**src/rtl/demux_1n_hs.sv**
```systemverilog
// Registered 1-to-N demultiplexer with valid/ready handshake and a one-entry holding register.
// Destination is either the explicit select (addressed mode) or an internal round-robin pointer.
module demux_1n_hs #(
    parameter int unsigned DATA_W = 8,
    parameter int unsigned N_OUT  = 8,
    parameter int unsigned SEL_W  = 3
) (
    input  logic              clk,
    input  logic              rst,
    input  logic              in_valid,
    output logic              in_ready,
    input  logic [DATA_W-1:0] in_data,
    input  logic [SEL_W-1:0]  in_sel,
    input  logic              mode,
    output logic [N_OUT-1:0]  out_valid,
    input  logic [N_OUT-1:0]  out_ready,
    output logic [DATA_W-1:0] out_data,
    output logic [SEL_W-1:0]  rr_ptr,
    output logic              sel_err,
    output logic [7:0]        drop_cnt
);

    localparam int unsigned      N_PAD   = 1 << SEL_W;
    localparam logic [SEL_W:0]   N_OUT_L = (SEL_W + 1)'(N_OUT);
    localparam logic [SEL_W-1:0] RR_LAST = SEL_W'(N_OUT - 1);

    generate
        if (N_OUT < 2 || N_OUT > 256 || N_OUT > N_PAD) begin : g_bad_param
            $error("demux_1n_hs: N_OUT must be 2..256 and fit in SEL_W bits");
        end
    endgenerate

    logic              held_q, held_d;
    logic [SEL_W-1:0]  chan_q, chan_d;
    logic [DATA_W-1:0] data_q, data_d;
    logic [N_OUT-1:0]  valid_q, valid_d;
    logic [SEL_W-1:0]  rr_q, rr_d;
    logic              err_q, err_d;
    logic [7:0]        cnt_q, cnt_d;

    logic [N_PAD-1:0]  ready_pad;
    logic              release_c;
    logic              accept_c;
    logic              in_range_c;
    logic              load_c;
    logic              drop_c;
    logic [SEL_W-1:0]  dest_c;

    // Handshake decode; padding lets a full-width select index the ready vector.
    always_comb begin
        ready_pad  = N_PAD'(out_ready);
        release_c  = held_q & ready_pad[chan_q];
        in_ready   = !rst & (!held_q | release_c);
        accept_c   = in_valid & in_ready;
        dest_c     = mode ? rr_q : in_sel;
        in_range_c = mode | ({1'b0, in_sel} < N_OUT_L);
        load_c     = accept_c & in_range_c;
        drop_c     = accept_c & !in_range_c;
    end

    // Next-state: holding register, pointer and drop bookkeeping.
    always_comb begin
        held_d  = held_q;
        chan_d  = chan_q;
        data_d  = data_q;
        valid_d = valid_q;
        rr_d    = rr_q;
        err_d   = drop_c;
        cnt_d   = cnt_q;

        if (load_c) begin
            held_d  = 1'b1;
            chan_d  = dest_c;
            data_d  = in_data;
            valid_d = N_OUT'(1) << dest_c;
        end else if (release_c) begin
            held_d  = 1'b0;
            valid_d = '0;
        end

        if (accept_c && mode) begin
            rr_d = (rr_q == RR_LAST) ? '0 : rr_q + SEL_W'(1);
        end

        if (drop_c && cnt_q != 8'hFF) begin
            cnt_d = cnt_q + 8'd1;
        end
    end

    always_ff @(posedge clk) begin
        if (rst) begin
            held_q  <= 1'b0;
            chan_q  <= '0;
            data_q  <= '0;
            valid_q <= '0;
            rr_q    <= '0;
            err_q   <= 1'b0;
            cnt_q   <= '0;
        end else begin
            held_q  <= held_d;
            chan_q  <= chan_d;
            data_q  <= data_d;
            valid_q <= valid_d;
            rr_q    <= rr_d;
            err_q   <= err_d;
            cnt_q   <= cnt_d;
        end
    end

    assign out_valid = valid_q;
    assign out_data  = data_q;
    assign rr_ptr    = rr_q;
    assign sel_err   = err_q;
    assign drop_cnt  = cnt_q;

endmodule

```
**config.mk**
```make
export PLATFORM = asap7
export DESIGN_NAME = demux_1n_hs
export DESIGN_NICKNAME = d
export VERILOG_FILES = /design/src/rtl/demux_1n_hs.sv
export SDC_FILE = /design/constraint.sdc
export NUM_CORES = 1
export LEC_CHECK = 0
export ABC_AREA = 1
export BUFFER_PORTS_ARGS = -buffer_cell BUFx2_ASAP7_75t_R
export CAP_MARGIN = 30
export CELL_PAD_IN_SITES_DETAIL_PLACEMENT = 1
export CELL_PAD_IN_SITES_GLOBAL_PLACEMENT = 2
export CORE_UTILIZATION = 32
export CORNER = WC
export DETAILED_ROUTE_END_ITERATION = 7
export PLACE_DENSITY = 0.93
export SLEW_MARGIN = 5
export SYNTH_ARGS = -nofsm -noshare
export SYNTH_HDL_FRONTEND = slang
export SYNTH_SLANG_ARGS = --single-unit
```
**constraint.sdc**
```tcl
# times in ps, capacitances in fF
create_clock -name clk -period 1133 [get_ports clk]
set_input_delay 226.6 -clock clk [delete_from_list [all_inputs] [get_ports clk]]
set_output_delay 226.6 -clock clk [all_outputs]
set_load 1 [all_outputs]
```
==> impl_metrics.ini, run 1 <==
[worst_setup_path]
slowest_delay_ps = 136
crit_path_cell_trace = INVx3 > NOR2x1 > OAI21x1 > OAI22x1 > AOI21x1 > BUFx2
reg2reg_slack_ps = 602
worstSetupPathType = reg -> out
cp_max_fo = 6
rr_startpoint = chan_q[0]
critPathSlowestCell = DFFHQNx1
cp-start-kind = register
crit_path_end_kind = primary output
r2r-end = out_valid[7]
arrival_ps = 422
r2r_cells = 9
cp.required_ps = 906

[cts]
cts_setup_buffers = 0
cts_buffers = 3
cts_tree = done
cts_root_buffer = BUFx2
cts.sinks = 23
clockBufferDepth = 2
cts_resized = 0
clkLatencyLatePin_ps = 72
cts_hold_buffers = 0
clkTransAtPathRegs_ps = 63
cts_max_level = 1

[place]
port_buffers = 42
place_inst = 257
globalplace.congestion = 0.496
hpwl_um = 274

[synth]
yosysMostFrequentCell = INVx1
synth.area.top_cells = DFFHQNx1, AOI21x1, OAI21x1, NAND2x1, NOR2x1
syn-mean-instance-area_um2 = 0.116
synthTopCellsByCount = INVx1, DFFHQNx1, AOI21x1, NAND2x1, NOR2x1
synth-main-ff-cell = DFFHQNx1
synth_top_area_share_pct = 35.0
ys_warn_count = 1
synth_cell_types = 18
yosys.area.top_type = DFFHQNx1
yosysSeqAreaShare_pct = 35.0
async_reset_ff_share_pct = 0
ys_seq_elements = 23
synthCells = 165
syn-cell-area_um2 = 19.1

[route]
drc = 0
m3_length_um = 154
drt_iter0_markers = 10
drtAntennaViolNets = 0
wirelength_um = 332
vias = 1281
dr_wl_m4_um = 26
routedWlPerCell_um = 1.27
detail_route.first_pass.iterations = 2
viasPerCell = 4.91
wl_m2_um = 125

[global_route]
grt_max_degree = 26
grt_overflow = 0
grt_pass1_wl_um = 590
grt_usage_pct = 4.71
grt_pass1_vias = 1448

[worst_hold_path]
min_to = out_data[2]
holdPathStages = 1
hp-start = out_data[2]
hold_class = reg -> reg

[timing]
period_minus_slack_ps = 649
period_share_pct = 57.3
hold_viol = 0
worst_pin_slew_ps = 202
setup_tns_ps = 0
maxSlewViolCount = 0
setup_viol = 0
slew_headroom_pct = 36.8
timing.fmax_mhz = 1540
rsz0062_at_grt = false
clock_skew_ps = 6.31

[power_and_ir_drop]
leakage_nw = 260
cellPowerDensity_nw_per_um2 = 1760
ir_drop_uv = 428

[floorplanning]
rows = 28
die_y_um = 9.73
num_io_pins = 52
die_area_um2 = 94.8
core_area_um2 = 58.0
start_util_pct = 33.0
die_x_um = 9.73

[outcome]
status = complete, no violations

[run]
drv_cap = 0

[finish]
layout.cells.non_filler = 261
drive_gt1_share_pct = 25.4
finalNetCount = 229
antenna_cells = 0
area_delta_synth_final_pct = 22.3
[worst max path at each step]
stage | slack, ps | depth (start not counted) | endpoint | from
final | 484 | 6 | in_ready | chan_q[0]
after global routing | 461 | 6 | in_ready | chan_q[0]
after CTS | 476 | 6 | in_ready | chan_q[0]
after detailed placement | 484 | 6 | in_ready | out_ready[3]
after global placement | 485 | 6 | in_ready | out_ready[7]
after floorplan | 569 | 4 | in_ready | out_ready[1]
[cells by family (layout without fill, tap and decap cells)]
group	Yosys count	count (layout)	share of synthesized area [%]
AO/OA/AOI/OAI	47	47	28.0
other	1	9	0.228
buffers and inverters	46	78	14.1
flip-flops	23	23	35.0
AND/OR/NAND/NOR	48	48	22.6
[flip-flops by register name (all words and copies together), names as in the netlist]
signal / count
out_valid: 8
out_data: 8
chan_q: 3
held_q: 1
rr_ptr: 3
[metrics by stage]
step / power (mW) / setup slack (ps) / util (%) / area, µm² / hold WS, ps
floorplan: 0.0294 / 569 / - / 19.5 / 75.6
finish: 0.0413 / 484 / 40.4 / 23.4 / 76.5
detailed placement: 0.0314 / 484 / 39.7 / 23.0 / 78.5
CTS: 0.0419 / 476 / 40.4 / 23.4 / 77.3
global placement: 0.0313 / 485 / 39.7 / 23.0 / 77.7
global route: 0.0430 / 461 / 40.4 / 23.4 / 80.9
[layout make-up]
cell class / count / area (µm²)
Fill cell: 408 / 34.6
Timing Repair Buffer: 43 / 3.13
Clock buffer: 4 / 0.423
Tie cell: 9 / 0.394
Tap cell: 56 / 1.63
Sequential cell: 23 / 6.71
Inverter: 31 / 1.43
Multi-Input combinational cell: 95 / 9.70
[placed cells by master (no fill, tap or decap)]
cell      instances
OAI21x1          19
AND2x2            2
NAND2x2           1
INVx3             1
NAND2x1          22
AND3x1            1
TIELOx1           9
NAND3x1           1
BUFx2            46
AOI21x1          22
DFFHQNx1         23
INVx4             1
INVx1            29
NOR2x1           21
BUFx10            1
AO21x1            5
OAI22x1           1
[worst max-delay path, delay by kind of cell, from the launching register on]
family	cells	cell delay [ps]
flip-flops	1	136
AO/OA/AOI/OAI	3	103
AND/OR/NAND/NOR	1	25
buffers and inverters	2	84
[power by group]
group / total [mW] / internal [mW] / switching (mW)
Sequential: 0.0210 / 0.0201 / 0.000858
Clock: 0.0109 / 0.00505 / 0.00585
Combinational: 0.00939 / 0.00353 / 0.00567
Total: 0.0413 / 0.0287 / 0.0124
[per-layer routing]
layer	up-vias	track usage, %	share of wire (%)
M1	568	-	-
M2	615	9.18	38
M3	64	9.32	46
M4	34	1.81	7.8
M5	0	2.68	7.5
M6	0	0	0
M7	-	0	0
No activity file was read; power rests on OpenSTA's default activity.
==> inputs of run 2 (changes only) <==
- CORE_UTILIZATION: 32 -> 30
- PLACE_DENSITY: 0.93 -> 0.88
- clock period: 1133 -> 660 ps (I/O delays scaled with it)
==> run 2 against run 1 <==
  * Hold slack is essentially flat
  * Global-route usage down 0.27 points
  * Clock skew rose by 0.30 ps
  * Die area up 5.3%
  * Via count grew 2.6%
  * Power is 62% higher
  * Final cell count rose by 0.38%
  * First-iteration DRC count up 90%
  * Setup slack got worse by 380 ps
  * Non-clock buffer count decreased by 1
  * Largest power group unchanged
  * Highest routed layer unchanged
==> impl_metrics.ini, run 2 (synthesis gave the netlist of run 1 again) <==
[finish]
antenna_cells = 0
drive_gt1_share_pct = 25.0
finalNetCount = 228
final_common_cell = BUFx2
regArea_um2 = 6.71
area_delta_synth_final_pct = 21.6
multi_input_area_um2 = 9.70
fillers = 430
final_cell_mix = BUFx2, INVx1, DFFHQNx1, AOI21x1, NAND2x1

[timing]
rsz0062_at_grt = false
period_minus_slack_ps = 554
maxSlewViolCount = 0
setup_viol = 0
period_share_pct = 84.0
hold_viol = 0
hold_ws_ps = 76.5
setup_tns_ps = 0
slew_headroom_pct = 16.4
timing.fmax_mhz = 1800
clock_skew_ps = 6.61
worst_pin_slew_ps = 267

[global_route]
grt_overflow = 0
grt_pass1_wl_um = 568
grt_pass1_vias = 1393
grt_usage_pct = 4.44
grt_max_degree = 26

[power_and_ir_drop]
p_comb_share_pct = 24.2
p_int_uw = 45.5
cellPowerDensity_nw_per_um2 = 2870
p_sw_share_pct = 31.4
seqPwrFrac_pct = 54.0
ir_drop_uv = 730
p_switching_uw = 21.0
clockPowerShare_pct = 21.8
leakage_nw = 255

[worst_setup_path]
crit_path_end_kind = primary output
cp-start-kind = register
slowest_delay_ps = 135
crit_path_cell_trace = INVx3 > NOR2x1 > OAI21x1 > OAI22x1 > AOI21x1 > BUFx2
worstSetupPathType = reg -> out
arrival_ps = 422
cp.required_ps = 528
startpoint = chan_q[0]
cp.depth = 6
cpLargestDelayFamily = flip-flops
cp_num_buf_inv = 2
cp_max_fo = 6
rr_startpoint = chan_q[0]
reg2reg_slack_ps = 130
endpoint = in_ready
r2r_cells = 9
r2r-end = out_valid[1]
critPathSlowestCell = DFFHQNx1

[route]
wl_m2_um = 121
detail_route.first_pass.iterations = 2
m3_length_um = 148
viasPerCell = 5.02
drtAntennaViolNets = 0
drc = 0
dr_wl_m4_um = 26
routedWlPerCell_um = 1.27
drt_iter0_markers = 19
wirelength_um = 334
vias = 1314

[place]
port_buffers = 42
globalplace.congestion = 0.508
hpwl_um = 284

[cts]
cts_resized = 0
clockBufferDepth = 2
cts_root_buffer = BUFx2
clkTransAtPathRegs_ps = 61
cts.sinks = 23
cts_max_level = 1
clkLatencyLatePin_ps = 72
cts_setup_buffers = 0
cts_tree = done
cts_hold_buffers = 0
cts_buffers = 3

[outcome]
status = complete, no violations

[worst_hold_path]
hold_class = reg -> reg

[floorplanning]
die_area_um2 = 99.8
die_y_um = 9.99
start_util_pct = 30.8
num_io_pins = 52
core_area_um2 = 62.2
die_x_um = 9.99
rows = 29

[run]
drv_cap = 0
-- run 2: worst reg2reg max path: cells and delay by family, from the launching register on --
kind	cells	stage delay [ps]
AO/OA/AOI/OAI	3	98
buffers and inverters	2	99
flip-flops	1	138
AND/OR/NAND/NOR	4	195
-- run 2: metrics by stage --
stage	setup slack, ps	cells	utilization, %	power (mW)	cell area [µm²]
2_1_floorplan	250	173	-	0.0503	19.5
3_3_place_gp	138	258	37.0	0.0538	23.0
3_5_place_dp	137	258	37.0	0.0538	23.0
4_1_cts	102	262	37.4	0.0674	23.3
5_1_grt	84.6	262	37.4	0.0693	23.3
6_report	106	262	37.4	0.0668	23.3
-- run 2: layer usage --
metal	track usage (%)	part of all wire, %
M7	0	0
M2	8.11	36
M6	0	0
M3	8.43	44
M4	2.05	7.8
M5	3.34	11
-- run 2: final cells by class --
| type | instances | share of cell area [%] |
|---|---|---|
| timing repair buffer | 42 | 13.2 |
| tie | 9 | 1.69 |
| tap | 58 | 7.27 |
| sequential | 23 | 28.8 |
| multi-input combinational | 95 | 41.7 |
| clock buffer | 4 | 1.25 |
| inverter | 31 | 6.14 |
-- run 2: how the worst min path moves through the flow --
stage / from / to / cells past startpoint
after floorplan: out_data[0] / out_data[0] / 1
after global placement: out_data[1] / out_data[1] / 1
after detailed placement: out_data[1] / out_data[1] / 1
after CTS: out_data[1] / out_data[1] / 1
after global routing: in_data[0] / out_data[0] / 3
final: out_data[1] / out_data[1] / 1
-- run 2: power by group through the flow --
stage / combinational, mW / clock, mW / sequential (mW)
2_1_floorplan: 0.0132 / 0 / 0.0371
3_3_place_gp: 0.0164 / 0 / 0.0374
3_5_place_dp: 0.0164 / 0 / 0.0375
4_1_cts: 0.0164 / 0.0149 / 0.0361
5_1_grt: 0.0173 / 0.0157 / 0.0362
6_report: 0.0162 / 0.0145 / 0.0360
==> inputs of run 3 (changes only) <==
- ABC_AREA: 1 -> 0
- CORE_UTILIZATION: 30 -> 27
- PLACE_DENSITY: 0.88 -> 0.84
- clock period: 660 -> 470 ps (I/O delays scaled with it)
==> run 3 against run 2 <==
  * The run now ends with negative setup slack unresolved
  * Sequential share of layout area is 2.3 points higher
  * Count of clock-buffer cells in the layout stayed put
  * Clock skew is 0.25 ps higher
  * Non-clock buffer count is 4 higher
  * Register-to-register slack worse by 110 ps
  * Largest power group unchanged
  * Highest routed layer unchanged
==> impl_metrics.ini, run 3 <==
[outcome]
status = finished, violations left
violations = negative setup slack

[timing]
slew_headroom_pct = 63.0
layout_setup_ws_ps = -24.5
maxSlewViolCount = 0
setup_viol = 1
worst_pin_slew_ps = 118
rsz0062_at_grt = true
period_minus_slack_ps = 494
clock_skew_ps = 6.86
timing.fmax_mhz = 2020
hold_viol = 0
period_share_pct = 105

[synth]
syn-cell-area_um2 = 18.9
yosys.area.top_type = DFFHQNx1
synthTopCellsByCount = INVx1, DFFHQNx1, AO21x1, BUFx2, BUFx6f
async_reset_ff_share_pct = 0
synth_cell_types = 21
yosysMostFrequentCell = INVx1
synth.area.top_cells = DFFHQNx1, BUFx6f, AO21x1, OA211x2, BUFx2
ys_warn_count = 1
yosysSeqAreaShare_pct = 35.5
syn-mean-instance-area_um2 = 0.118
synthCells = 160
synth_top_area_share_pct = 35.5
ys_seq_elements = 23
synth-main-ff-cell = DFFHQNx1

[finish]
area_delta_synth_final_pct = 13.9
fillers = 416
final_cell_mix = BUFx2, INVx1, DFFHQNx1, AO21x1, OA211x2
finalNetCount = 209
final_util_pct = 31.9
antenna_cells = 0
drive_gt1_share_pct = 44.9
final_common_cell = BUFx2

[worst_setup_path]
crit_path_end_kind = primary output
crit_path_cell_trace = AND2x2 > AO21x1 > OA22x2 > AO21x2 > AND2x4 > BUFx6f
critPathSlowestCell = DFFHQNx1
slowest_delay_ps = 111
cp.required_ps = 376
reg2reg_slack_ps = 21
cp_max_fo = 5
cp-start-kind = register
cpLargestDelayFamily = compound AO/OA/AOI/OAI gates
worstSetupPathType = reg -> out
cp_num_buf_inv = 1
arrival_ps = 400

[place]
hpwl_um = 302
port_buffers = 42
globalplace.congestion = 0.498

[floorplanning]
start_util_pct = 28.1
die_area_um2 = 107
die_x_um = 10.4
core_area_um2 = 67.4
num_io_pins = 52
rows = 30
die_y_um = 10.4

[route]
detail_route.first_pass.iterations = 2
drtAntennaViolNets = 0
vias = 1306
viasPerCell = 5.33
wirelength_um = 379
drc = 0
drt_iter0_markers = 20
routedWlPerCell_um = 1.55

[cts]
cts_max_level = 1
cts_root_buffer = BUFx2
cts.sinks = 23
clkTransAtPathRegs_ps = 62
clkLatencyLatePin_ps = 73
cts_tree = done
cts_buffers = 3
clockBufferDepth = 2

[power_and_ir_drop]
finalPower_uw = 102
ir_drop_uv = 975
leakage_nw = 247
cellPowerDensity_nw_per_um2 = 4750

[worst_hold_path]
hold_class = in -> reg

[global_route]
grt_pass1_wl_um = 593
grt_usage_pct = 4.27
grt_max_degree = 19
grt_overflow = 0
grt_pass1_vias = 1302

[run]
drv_cap = 0
-- run 3: cell count changes after synthesis, sizes merged, moves of 2 or more --
cell | previous run | this run
AND2 | 2 | 11
AND3 | 1 | 5
AO21 | 5 | 20
AO32 | 0 | 8
AOI21 | 22 | 3
BUF | 15 | 34
INV | 31 | 29
NAND2 | 23 | 6
NOR2 | 21 | 0
OA211 | 0 | 13
OA22 | 0 | 2
OAI21 | 19 | 1
OR2 | 0 | 2
-- run 3: cell families after synthesis --
| kind of cell | after synthesis | share of synthesized area [%] |
|---|---|---|
| compound gates | 48 | 26.9 |
| buf+inv | 63 | 25.5 |
| flops | 23 | 35.5 |
| other cells | 1 | 0.231 |
| simple gates | 25 | 11.9 |
-- run 3: final timing paths --
path	to	cells past startpoint	start
max	in_ready	6	chan_q[0]
min	held_q	2	rst
max reg2reg	chan_q[1]	8	chan_q[0]
min reg2reg	out_valid[7]	2	out_valid[7]
-- run 3: power by group --
part | internal (mW) | leakage, nW | switching [mW] | total, mW
registers | 0.0491 | 62.3 | 0.00143 | 0.0506
clock network | 0.0122 | 7.07 | 0.0142 | 0.0264
logic | 0.0133 | 178 | 0.0117 | 0.0252
-- run 3: area by class of cell --
type                    instances  area [µm²]  share of cell area (%)
clock buffers                   4       0.423                    1.96
inverters                      29        1.28                    5.96
multi-input cells              74        7.52                    35.0
flip-flops and latches         23        6.71                    31.2
well taps                      60        1.75                    8.13
tie cells                       9       0.394                    1.83
repair buffers                 46        3.44                    16.0
-- run 3: timing repair --
action                     CTS  global route
pin swaps                    4             4
hold buffers                 0             0
gates resized for setup      3             2
setup buffers                1             0
setup endpoints to repair    1            12
cloned                       0             1
-- run 3: metal layers --
metal,GRT usage [%],wire length (µm),share of wire [%],vias up
M7,0,0,0,-
M6,0,0,0,0
M5,2.32,24,6.3,0
M4,1.97,32,8.4,28
M3,7.17,154,41,69
M2,9.66,167,44,667
M1,-,-,-,542
-- run 3: stage by stage --
step	setup TNS (ps)	instances	area, µm²	worst slack, ps	hold WS, ps
after floorplan	0	168	19.2	52.5	85.3
after global placement	0	239	20.7	35.1	95.3
after detailed placement	0	239	20.7	32.9	95.9
after CTS	-26.2	244	21.4	-26.2	30.9
after global routing	-38.9	245	21.5	-38.9	28.6
final	-24.5	245	21.5	-24.5	29.7
